===== config.mk =====
export PLATFORM = ihp-sg13g2
export DESIGN_NAME = fft64_frame_feeder_flat
export DESIGN_NICKNAME = d
export VERILOG_FILES = /design/src/rtl/fft64_frame_feeder_if.sv /design/src/rtl/fft64_frame_feeder.sv /design/src/flat_wrapper.sv
export SDC_FILE = /design/constraint.sdc
export NUM_CORES = 2
export LEC_CHECK = 0
export ABC_CLOCK_PERIOD_IN_PS = 2000
export BUFFER_PORTS_ARGS = -buffer_cell sg13g2_buf_4
export CAP_MARGIN = 20
export CORE_MARGIN = 22
export CORE_UTILIZATION = 50
export CTS_BUF_LIST = sg13g2_buf_2 sg13g2_buf_4 sg13g2_buf_8
export CTS_CLUSTER_DIAMETER = 60
export CTS_CLUSTER_SIZE = 5
export DETAILED_ROUTE_END_ITERATION = 8
export GPL_TIMING_DRIVEN = 1
export HOLD_SLACK_MARGIN = 0.1
export PLACE_DENSITY = 0.69
export SYNTH_ARGS = -nofsm -noshare
export SYNTH_HDL_FRONTEND = slang
export SYNTH_SLANG_ARGS = --single-unit
export TNS_END_PERCENT = 5

===== constraint.sdc =====
create_clock -name CLK -period 2 [get_ports CLK]
set_clock_uncertainty 0.1 [all_clocks]
set_input_delay 0.3 -clock CLK [delete_from_list [all_inputs] [get_ports CLK]]
set_output_delay 0.3 -clock CLK [all_outputs]
set_load 0.02 [all_outputs]

===== src/rtl/fft64_frame_feeder_if.sv =====
// Sample-stream bundle for fft64_frame_feeder: upstream valid/ready input side
// plus the burst output that drives valid_a/ar/ai of fft64/ifft64.
interface fft64_frame_feeder_if #(
   parameter int WIDTH = 11
);
   logic             valid_i;
   logic             ready_o;
   logic [WIDTH-1:0] dr;
   logic [WIDTH-1:0] di;
   logic             valid_o;
   logic [WIDTH-1:0] xr;
   logic [WIDTH-1:0] xi;
   logic             frame_o;

   modport master (
      output valid_i, dr, di,
      input  ready_o, valid_o, xr, xi, frame_o
   );

   modport slave (
      input  valid_i, dr, di,
      output ready_o, valid_o, xr, xi, frame_o
   );
endinterface


===== src/rtl/fft64_frame_feeder.sv =====
// Ping-pong 2x64 frame buffer emitting unbroken 64-cycle bursts with a minimum idle gap.
// Optional macro FEEDER_BITREV_EN: burst read in bit-reversed index order.
module fft64_frame_feeder #(
   parameter int WIDTH = 11,
   parameter int GAP   = 0
) (
   input  logic                 CLK,
   input  logic                 RST,
   fft64_frame_feeder_if.slave  bus
);
   typedef enum logic [1:0] {S_IDLE, S_BURST, S_GAP} state_t;

   // GAP state also counts the IDLE cycle that follows it, so it lasts GAP-1 cycles
   localparam logic [7:0] GAP_LAST = 8'((GAP > 1) ? GAP - 1 : 1);

   logic [WIDTH-1:0] r_mem_r [0:127];
   logic [WIDTH-1:0] r_mem_i [0:127];

   state_t           r_state;
   logic [1:0]       r_full;
   logic             r_wr_bank;
   logic [5:0]       r_wr_cnt;
   logic             r_rd_bank;
   logic [5:0]       r_rd_cnt;
   logic [7:0]       r_gap_cnt;
   logic             r_valid;
   logic             r_frame;
   logic [WIDTH-1:0] r_xr;
   logic [WIDTH-1:0] r_xi;

   logic             w_ready;
   logic             w_wr_en;
   logic             w_wr_last;
   logic             w_rd_last;
   logic [1:0]       w_full_set;
   logic [1:0]       w_full_clr;
   logic [5:0]       w_rd_idx;
   logic [6:0]       w_rd_addr;

   assign w_ready    = !RST && !r_full[r_wr_bank];
   assign w_wr_en    = bus.valid_i && w_ready;
   assign w_wr_last  = w_wr_en && (r_wr_cnt == 6'd63);
   assign w_rd_last  = (r_state == S_BURST) && (r_rd_cnt == 6'd63);
   assign w_full_set = w_wr_last ? (2'b01 << r_wr_bank) : 2'b00;
   assign w_full_clr = w_rd_last ? (2'b01 << r_rd_bank) : 2'b00;

   always_comb begin
      w_rd_idx = r_rd_cnt;
`ifdef FEEDER_BITREV_EN
      for (int b = 0; b < 6; b++) w_rd_idx[b] = r_rd_cnt[5-b];
`endif
   end

   assign w_rd_addr = {r_rd_bank, w_rd_idx};

   always_ff @(posedge CLK) begin
      if (w_wr_en) begin
         r_mem_r[{r_wr_bank, r_wr_cnt}] <= bus.dr;
         r_mem_i[{r_wr_bank, r_wr_cnt}] <= bus.di;
      end
   end

   always_ff @(posedge CLK) begin
      if (RST) begin
         r_state   <= S_IDLE;
         r_full    <= 2'b00;
         r_wr_bank <= 1'b0;
         r_wr_cnt  <= 6'd0;
         r_rd_bank <= 1'b0;
         r_rd_cnt  <= 6'd0;
         r_gap_cnt <= 8'd0;
         r_valid   <= 1'b0;
         r_frame   <= 1'b0;
         r_xr      <= '0;
         r_xi      <= '0;
      end else begin
         // set and clear always target different banks, so both apply
         r_full <= (r_full & ~w_full_clr) | w_full_set;
         if (w_wr_en) begin
            r_wr_cnt <= r_wr_cnt + 6'd1;
            if (r_wr_cnt == 6'd63) r_wr_bank <= ~r_wr_bank;
         end
         r_valid <= 1'b0;
         r_frame <= 1'b0;
         case (r_state)
            S_IDLE: begin
               if (r_full[r_rd_bank]) begin
                  r_state  <= S_BURST;
                  r_rd_cnt <= 6'd0;
               end
            end
            S_BURST: begin
               r_valid  <= 1'b1;
               r_frame  <= (r_rd_cnt == 6'd0);
               r_xr     <= r_mem_r[w_rd_addr];
               r_xi     <= r_mem_i[w_rd_addr];
               r_rd_cnt <= r_rd_cnt + 6'd1;
               if (r_rd_cnt == 6'd63) begin
                  r_rd_bank <= ~r_rd_bank;
                  if (GAP > 0) begin
                     r_state   <= S_GAP;
                     r_gap_cnt <= 8'd1;
                  end else if (r_full[~r_rd_bank]) begin
                     r_state <= S_BURST;
                  end else begin
                     r_state <= S_IDLE;
                  end
               end
            end
            S_GAP: begin
               if (r_gap_cnt == GAP_LAST) r_state <= S_IDLE;
               else                       r_gap_cnt <= r_gap_cnt + 8'd1;
            end
            default: r_state <= S_IDLE;
         endcase
      end
   end

   assign bus.ready_o = w_ready;
   assign bus.valid_o = r_valid;
   assign bus.frame_o = r_frame;
   assign bus.xr      = r_xr;
   assign bus.xi      = r_xi;
endmodule


===== src/flat_wrapper.sv =====
// flat-port wrapper written by rule: the top's interface ports become plain ports
module fft64_frame_feeder_flat 
#(
   parameter int WIDTH = 11,
   parameter int GAP   = 0
)
  (CLK, RST, bus_valid_i, bus_dr, bus_di, bus_ready_o, bus_valid_o, bus_xr, bus_xi, bus_frame_o);
  fft64_frame_feeder_if #(.WIDTH(WIDTH)) bus_i ();
  input  logic CLK;
  input  logic RST;
  input wire logic [$bits(bus_i.valid_i)-1:0] bus_valid_i;
  input wire logic [$bits(bus_i.dr)-1:0] bus_dr;
  input wire logic [$bits(bus_i.di)-1:0] bus_di;
  output wire logic [$bits(bus_i.ready_o)-1:0] bus_ready_o;
  output wire logic [$bits(bus_i.valid_o)-1:0] bus_valid_o;
  output wire logic [$bits(bus_i.xr)-1:0] bus_xr;
  output wire logic [$bits(bus_i.xi)-1:0] bus_xi;
  output wire logic [$bits(bus_i.frame_o)-1:0] bus_frame_o;
  assign bus_i.valid_i = bus_valid_i;
  assign bus_i.dr = bus_dr;
  assign bus_i.di = bus_di;
  assign bus_ready_o = bus_i.ready_o;
  assign bus_valid_o = bus_i.valid_o;
  assign bus_xr = bus_i.xr;
  assign bus_xi = bus_i.xi;
  assign bus_frame_o = bus_i.frame_o;
  fft64_frame_feeder #(.WIDTH(WIDTH), .GAP(GAP)) u_core (.CLK(CLK), .RST(RST), .bus(bus_i));
endmodule

===== ihp-sg13g2_excerpts/config.mk =====
# Some lines of ihp-sg13g2/config.mk
# The design's config.mk overrides what is set with ?=.
export DONT_USE_CELLS += \
sg13g2_lgcp_1 \
sg13g2_sighold \
sg13g2_slgcp_1 \
sg13g2_dfrbp_2
export IO_PLACER_V ?= Metal2
export IO_PLACER_H ?= Metal3
export CORE_MARGIN ?= 17.5
export PLACE_DENSITY ?= 0.65
export MIN_ROUTING_LAYER    ?= Metal2
export MAX_ROUTING_LAYER    ?= Metal5

===== ihp-sg13g2_excerpts/tech.lef =====
# Some lines of ihp-sg13g2/lef/sg13g2_tech.lef
LAYER Metal2
  TYPE ROUTING ;
  DIRECTION VERTICAL ;
  PITCH 0.48 ;
  WIDTH 0.20 ;
END Metal2
LAYER Metal3
  TYPE ROUTING ;
  DIRECTION HORIZONTAL ;
  PITCH 0.42 ;
  WIDTH 0.20 ;
END Metal3
LAYER Metal4
  TYPE ROUTING ;
  DIRECTION VERTICAL ;
  PITCH 0.48 ;
  WIDTH 0.20 ;
END Metal4
LAYER Metal5
  TYPE ROUTING ;
  DIRECTION HORIZONTAL ;
  PITCH 0.42 ;
  WIDTH 0.20 ;
END Metal5
# Some lines of ihp-sg13g2/lef/sg13g2_stdcell.lef
SITE CoreSite
  CLASS CORE ;
  SIZE 0.48 BY 3.78 ;
END CoreSite

===== ihp-sg13g2_excerpts/setRC.tcl =====
# Some lines of ihp-sg13g2/setRC.tcl
# kohm/um and pF/um, for estimates until the routed wires are extracted.
set_layer_rc -layer Metal2 -resistance 2.53519E-03 -capacitance 1.69121E-04
set_layer_rc -layer Metal3 -resistance 1.54329E-03 -capacitance 1.82832E-04
set_layer_rc -layer Metal4 -resistance 6.31424E-04 -capacitance 1.66454E-04
set_layer_rc -layer Metal5 -resistance 6.84051E-04 -capacitance 8.57431E-05
set_wire_rc -signal -resistance 2.07259E-03 -capacitance 1.73072E-04
set_wire_rc -clock -resistance 2.48603E-03 -capacitance 1.44812E-04

===== ihp-sg13g2_excerpts/cells.lib =====
/* Excerpt of the cell library that the flow read, with its values unchanged. Cells: for some kinds
   of gate, the type with the most total area after synthesis. Some cells of the worst setup path
   after synthesis are included. Some of that path's arcs have their delay table, in full. Other
   cells, attributes and tables are omitted. */
/* ihp-sg13g2/lib/sg13g2_stdcell_typ_1p20V_25C.lib */
library (sg13g2_stdcell_typ_1p20V_25C) {
  delay_model : table_lookup;
  capacitive_load_unit (1,pf);
  leakage_power_unit : "1pW";
  time_unit : "1ns";
  voltage_unit : "1V";
  input_threshold_pct_fall : 50;
  input_threshold_pct_rise : 50;
  nom_temperature : 25;
  nom_voltage : 1.2;
  output_threshold_pct_fall : 50;
  output_threshold_pct_rise : 50;
  slew_lower_threshold_pct_fall : 20;
  slew_lower_threshold_pct_rise : 20;
  slew_upper_threshold_pct_fall : 80;
  slew_upper_threshold_pct_rise : 80;
  operating_conditions (sg13g2_stdcell_typ_1p20V_25C) {
    process : 1;
    temperature : 25;
    voltage : 1.2;
  }
  lu_table_template (TIMING_DELAY_7x7ds1) {
    variable_1 : input_net_transition;
    variable_2 : total_output_net_capacitance;
  }
  cell (sg13g2_and2_2) {
    area : 10.8864;
    pin (X) {
      direction : "output";
      function : "(A*B)";
      timing () {
        related_pin : "B";
        timing_sense : positive_unate;
        timing_type : combinational;
        cell_rise (TIMING_DELAY_7x7ds1) {
          index_1 ("0.0186, 0.0966, 0.174, 0.3294, 0.6408, 1.263, 2.5074");
          index_2 ("0.001, 0.0468, 0.078, 0.1296, 0.216, 0.36, 0.6");
          values ( \
            "0.0863817, 0.164218, 0.208246, 0.280281, 0.400073, 0.599395, 0.931629", \
            "0.119986, 0.198528, 0.24261, 0.314469, 0.434329, 0.633674, 0.965843", \
            "0.144608, 0.224905, 0.269037, 0.341002, 0.460875, 0.660283, 0.993076", \
            "0.181627, 0.265615, 0.309697, 0.381248, 0.500942, 0.700111, 1.03208", \
            "0.235511, 0.327055, 0.370792, 0.442369, 0.561368, 0.760781, 1.09274", \
            "0.307934, 0.414085, 0.460001, 0.531162, 0.650285, 0.849322, 1.18049", \
            "0.403586, 0.532255, 0.582371, 0.656539, 0.775702, 0.97391, 1.30546" \
          );
        }
      }
    }
    pin (A) {
      direction : "input";
      capacitance : 0.00253864;
      rise_capacitance : 0.00254264;
      fall_capacitance : 0.00253463;
    }
    pin (B) {
      direction : "input";
      capacitance : 0.00255322;
      rise_capacitance : 0.00261141;
      fall_capacitance : 0.00249503;
    }
  }
  cell (sg13g2_buf_8) {
    area : 23.5872;
    cell_leakage_power : 692.69;
    pin (X) {
      direction : "output";
      function : "A";
      timing () {
        related_pin : "A";
        timing_sense : positive_unate;
        timing_type : combinational;
        cell_rise (TIMING_DELAY_7x7ds1) {
          index_1 ("0.0186, 0.0966, 0.174, 0.3294, 0.6408, 1.263, 2.5074");
          index_2 ("0.001, 0.1872, 0.312, 0.5184, 0.864, 1.44, 2.4");
          values ( \
            "0.0558704, 0.128711, 0.172578, 0.244419, 0.365035, 0.565099, 0.898737", \
            "0.0936785, 0.167695, 0.211413, 0.283443, 0.403843, 0.604508, 0.938082", \
            "0.118276, 0.194256, 0.23788, 0.309986, 0.430223, 0.630608, 0.964049", \
            "0.153844, 0.234287, 0.277558, 0.348997, 0.468887, 0.668695, 1.00243", \
            "0.202884, 0.292883, 0.335451, 0.406911, 0.526009, 0.725633, 1.05896", \
            "0.269509, 0.377137, 0.419155, 0.489546, 0.608051, 0.806617, 1.13888", \
            "0.359444, 0.487487, 0.536873, 0.606497, 0.725066, 0.923544, 1.25452" \
          );
        }
      }
    }
    pin (A) {
      direction : "input";
      capacitance : 0.00856578;
      rise_capacitance : 0.00870885;
      fall_capacitance : 0.00842272;
    }
  }
  cell (sg13g2_dfrbpq_1) {
    area : 48.9888;
    cell_leakage_power : 510.516;
    pin (Q) {
      direction : "output";
      function : "IQ";
    }
    pin (CLK) {
      direction : "input";
      capacitance : 0.00276968;
      rise_capacitance : 0.00296935;
      fall_capacitance : 0.00253673;
    }
    pin (D) {
      direction : "input";
      capacitance : 0.00141962;
      rise_capacitance : 0.00140953;
      fall_capacitance : 0.00142972;
    }
    pin (RESET_B) {
      direction : "input";
      capacitance : 0.00508666;
      rise_capacitance : 0.00509659;
      fall_capacitance : 0.00507838;
    }
    ff (IQ,IQN) {
      clear : "RESET_B'";
      clocked_on : "CLK";
      next_state : "D";
    }
  }
  cell (sg13g2_mux2_1) {
    area : 18.144;
    cell_leakage_power : 246.339;
    pin (X) {
      direction : "output";
      function : "(!S*A0)+(S*A1)";
    }
    pin (A0) {
      direction : "input";
      capacitance : 0.00278055;
      rise_capacitance : 0.00282301;
      fall_capacitance : 0.00273808;
    }
    pin (A1) {
      direction : "input";
      capacitance : 0.00288461;
      rise_capacitance : 0.0029269;
      fall_capacitance : 0.00284232;
    }
    pin (S) {
      direction : "input";
      capacitance : 0.00505031;
      rise_capacitance : 0.00509659;
      fall_capacitance : 0.00500403;
    }
  }
}

======== The excerpt's cells in the synthesized netlist ========
cells by type
  library cell                   count  area (um2)
  dfrbpq_1                       2857   139961.0
  mux2_1                         3047   55284.8
  buf_8                          327    7713.0
  and2_2                         7      76.2
  types not in the excerpt (33)  3051   50313.2
  total                          9289   253348.2

======== Cell delays on the worst setup path before layout ========
No wires, ideal clock.
launch
  kind .................................... reg2reg
  launch clock arrival .................... 0.0000 ns
arcs
  library cell  pins    edge in and out  input transition (ns)  fanout  load (pF)  arc delay (ns)  arrival at the output (ns)
  dfrbpq_1      CLK->Q  rise->rise       0.0000                 1       0.0173     0.1948          0.1948
  buf_16        A->X    rise->rise       0.0798                 9       0.0311     0.0916          0.2864
  mux2_1        S->X    rise->fall       0.0245                 1       0.0055     0.1543          0.4407
  nor2_2        B->Y    fall->rise       0.0422                 3       0.0286     0.1248          0.5655
  and2_2        B->X    rise->rise       0.1355                 1       0.0087     0.1457          0.7113
  buf_8         A->X    rise->rise       0.0392                 2       0.0199     0.0733          0.7845
  buf_16        A->X    rise->rise       0.0244                 10      0.0321     0.0649          0.8495
  nand2_2       A->Y    rise->fall       0.0222                 3       0.0276     0.0877          0.9372
  buf_16        A->X    fall->fall       0.1078                 10      0.0555     0.1137          1.0508
  nor2_2        A->Y    fall->rise       0.0293                 1       0.0087     0.0659          1.1168
  buf_8         A->X    rise->rise       0.0580                 4       0.0449     0.0923          1.2090
  buf_16        A->X    rise->rise       0.0372                 10      0.0510     0.0749          1.2839
  mux2_1        S->X    rise->fall       0.0274                 1       0.0014     0.1436          1.4275
at the end point
  data arrival time ....................... 1.4275 ns
  required time ........................... 1.7777 ns
  slack ................................... 0.3502 ns

==> flow_metrics.env <==
export IMPL_die_area_um2=571000
export IMPL_path_cells="buf_16 -> buf_16 -> buf_16 -> mux4_1 -> mux2_2 -> o21ai_1 -> buf_2 -> o21ai_1 -> buf_4 -> a221oi_1 -> buf_2 -> a221oi_1"
export IMPL_min_delay_path_class="reg -> reg"
export IMPL_root_buffer="buf_8"
export IMPL_ys_ff_latch=2857
export IMPL_peakVddDrop_mv=12.1
export IMPL_hold_path_cell_count=1
export IMPL_drcViolationCount=0
export IMPL_drive_above_1_share=0.154
export IMPL_htree_levels=7
export IMPL_failed_checks="fanout limit, setup timing"
export IMPL_maxCapViolations=0
export IMPL_hp_start="u_core.r_mem_r[36][8]"
export IMPL_dieHeight_um=756
export IMPL_wire_per_inst_um=40.1
export IMPL_syn_area_um2=253000
export IMPL_nets=13900
export IMPL_whs_endpoint="u_core.r_mem_r[36][8]"
export IMPL_reg2reg_setup_slack_ps=-330
export IMPL_core_area_um2=506000
export IMPL_design_power_total_w=0.127
export IMPL_start_util=0.501
export IMPL_r2r_start="u_core.r_rd_cnt[1]"
export IMPL_grt_pass1_vias=93000
export IMPL_place_ws_ps=-984
export IMPL_synthFlopType="dfrbpq_1"
export IMPL_grt_util_all_layers=0.122
export IMPL_area_delta_synth_final_pct=17.8
export IMPL_cp_common_cell="buf_16"
export IMPL_antenna_found_initial=14
export IMPL_avgSynthCellArea_um2=27.3
export IMPL_cp_required_ps=2330
export IMPL_critical_path_top_delay_family="compound AO/OA/AOI/OAI gates"
export IMPL_well_tap_count=0
export IMPL_worst_pin_slew_ps=552
export IMPL_timing_final_ws_setup_ps=-335
export IMPL_fanout_violations=11
export IMPL_worstReg2RegEnd="u_core.bus.xi[9]"
export IMPL_cp_buffers_inverters=6
export IMPL_routed_wirelength_um=560000
export IMPL_slowest_delay_ps=420
export IMPL_rows=188
export IMPL_p_per_area_nw_per_um2=424
export IMPL_r2r_cells=12
export IMPL_cts_path_max_buffers=4
export IMPL_insertion_delay_ps=590
export IMPL_worstSetupEndpointType="register"
export IMPL_whs_ps=214
export IMPL_worstPathMaxFanout=4
export IMPL_period_share=1.17
export IMPL_final_max_slew_violation_count=0
export IMPL_max_freq_ghz=0.428
export IMPL_die_w_um=756
export IMPL_num_vias=86500
export IMPL_relSlewSlack=0.780
export IMPL_grt_start_max_net_pins=17
export IMPL_slowest_stage="a221oi_1"
export IMPL_place_congestion=0.501
export IMPL_yosys_warnings=1
export IMPL_cts_sinks=2857
export IMPL_fill_cells=24000
export IMPL_leakagePower_nw=15200
export IMPL_setup_worst_path_class="reg -> reg"
export IMPL_port_buffers=49
export IMPL_ioPinCount=50
export IMPL_netlist_instances=9289
export IMPL_status="complete, but fails checks"
export IMPL_cts_tree="done"
export IMPL_dr_pass1_iters=5
export IMPL_vias_per_cell=6.19
export IMPL_ant_nets=0
export IMPL_cts_made_buffers=714
export IMPL_grt_overflow_total=0
export IMPL_grt_pass1_wl_um=797000
export IMPL_finalSetupViolCount=23
export IMPL_start_kind="register"
export IMPL_drt_iter0_drc=5058
export IMPL_clkTransAtPathRegs_ps=30
export IMPL_yosysUniqueCellTypes=37
export IMPL_final_hold_violation_count=0
export IMPL_layout_min_cycle_time_ps=2330
export IMPL_rsz0062_at_grt="yes"
export IMPL_arrival_ps=2660
export IMPL_ys_seq_area_frac=0.552
export IMPL_hpwl_um=429000
-- where the power goes --
part | switching (W) | total (W) | internal (W)
logic | 0.00190 | 0.00264 | 0.000730
registers | 0.000135 | 0.0780 | 0.0779
clock network | 0.0174 | 0.0460 | 0.0285
total | 0.0195 | 0.127 | 0.107
-- per-layer routing --
layer	track usage	routed length (um)	vias up
Metal1	-	-	43200
Metal2	0.288	286000	41400
Metal3	0.203	253000	1891
Metal4	0.00578	20000	32
Metal5	0.000546	624	-
-- cells in the final DEF (no fill, tap or decap), types with 10 or more instances in the layout --
cell type | synthesis | final
o21ai_1 | 477 | 477
dfrbpq_1 | 2857 | 2853
nor3_1 | 23 | 19
mux2_1 | 3047 | 3034
a21oi_1 | 127 | 124
tiehi | 1 | 2857
nor2b_2 | 9 | 10
and2_1 | 29 | 28
buf_4 | 200 | 355
dlygate4sd3_1 | 0 | 25
a22oi_1 | 99 | 99
nor2_2 | 5 | 12
nand3_1 | 81 | 81
nand2b_1 | 321 | 318
a221oi_1 | 140 | 140
nor2b_1 | 23 | 22
buf_16 | 163 | 59
inv_1 | 20 | 29
mux2_2 | 0 | 13
buf_2 | 76 | 460
buf_1 | 358 | 932
nor3_2 | 7 | 11
nand2_1 | 144 | 135
buf_8 | 327 | 1104
mux4_1 | 532 | 532
nand2_2 | 84 | 93
nor2_1 | 89 | 82
antennanp | 0 | 12
-- sequential cells by signal, indices dropped and copies added, names as in the netlist --
register and count:
u_core.r_mem_i 1408, u_core.r_mem_r 1408, u_core.bus.xi 11, u_core.bus.xr 11, u_core.r_rd_cnt 6, u_core.r_wr_cnt 6
u_core.r_full 2, u_core.bus.frame_o 1, u_core.bus.valid_o 1, u_core.r_rd_bank 1, u_core.r_state 1, u_core.r_wr_bank 1
-- worst reg2reg max path, delay by kind of cell (launching register included) --
kind,cells,stage delay (ps)
AOI/OAI and AO/OA,4,720
muxes,2,400
DFF,1,260
buffers and inverters,6,710
-- cells in the mapped netlist, types with 2 or more instances --
cell / n / area share
buf_16: 163 / 0.029
buf_1: 358 / 0.010
nand2_1: 144 / 0.0041
mux2_1: 3047 / 0.22
a221oi_1: 140 / 0.0080
or2_1: 4 / 0.00014
nor3_2: 7 / 0.00045
buf_2: 76 / 0.0027
nor3_1: 23 / 0.00082
nor2b_1: 23 / 0.00082
buf_4: 200 / 0.011
xor2_1: 4 / 0.00023
inv_1: 20 / 0.00043
nor2b_2: 9 / 0.00045
inv_2: 3 / 0.000086
and2_1: 29 / 0.0010
nand3_1: 81 / 0.0029
nor2_2: 5 / 0.00021
a21oi_1: 127 / 0.0045
and2_2: 7 / 0.00030
and3_1: 2 / 0.00010
nor4_2: 2 / 0.00017
mux4_1: 532 / 0.080
nand2_2: 84 / 0.0036
and4_1: 4 / 0.00023
dfrbpq_1: 2857 / 0.55
o21ai_1: 477 / 0.017
nand2b_1: 321 / 0.011
buf_8: 327 / 0.030
nor2_1: 89 / 0.0025
a22oi_1: 99 / 0.0042
a21o_1: 7 / 0.00035
nand4_1: 7 / 0.00030
nor4_1: 3 / 0.00013
xnor2_1: 6 / 0.00034
-- cell families after synthesis --
family	synth area share
AOI/OAI and AO/OA	0.0342
xor gates and xnor gates	0.000573
buffers and inverters	0.0846
DFF	0.552
muxes	0.298
other	0.0000286
and+or+nand+nor	0.0299
-- what timing repair did --
| item | 4_1_cts | 5_1_grt |
|---|---|---|
| gates resized for setup | 52 | 91 |
| hold buffers | 24 | 1 |
| hold endpoints to repair | 613 | 1 |
| pin swaps | 13 | 41 |
| setup buffers | 12 | 10 |
| endpoints found under the setup margin | 25 | 247 |
| cloned | 0 | 0 |
-- stage by stage --
step | utilization | instances | cell area [um2] | TNS (ps)
4_1_cts | 0.589 | 14000 | 298000 | -6160
5_1_grt | 0.590 | 14000 | 298000 | -7230
3_5_place_dp | 0.550 | 13100 | 278000 | -10680
6_report | 0.590 | 14000 | 298000 | -4440
3_3_place_gp | 0.550 | 13100 | 278000 | -5120
2_1_floorplan | - | 12100 | 274000 | 0
-- how the worst max path moves through the flow --
stage	from	to	slack [ps]	cells after the start
after detailed placement	u_core.r_rd_cnt[1]	u_core.bus.xi[8]	-980	13
after global routing	u_core.r_rd_cnt[1]	u_core.bus.xi[6]	-460	10
after CTS	u_core.r_rd_cnt[1]	u_core.bus.xi[9]	-370	12
final	u_core.r_rd_cnt[1]	u_core.bus.xi[9]	-330	12
after floorplan	u_core.r_wr_bank	u_core.r_mem_i[121][0]	350	12
after global placement	u_core.r_rd_cnt[1]	u_core.bus.xi[6]	-490	10
-- layout make-up --
cell class / instances / area, um2 / share of cell area
flip-flops and latches: 2857 / 140000 / 0.469
multi-input cells: 5284 / 92100 / 0.309
repair buffers: 2155 / 26800 / 0.0899
tie cells: 2857 / 20700 / 0.0695
clock buffers: 780 / 18400 / 0.0617
inverters: 23 / 142 / 0.000474
clock inverters: 16 / 92.5 / 0.000310
diodes: 12 / 65.3 / 0.000219
(Power assumes the default switching activity.)
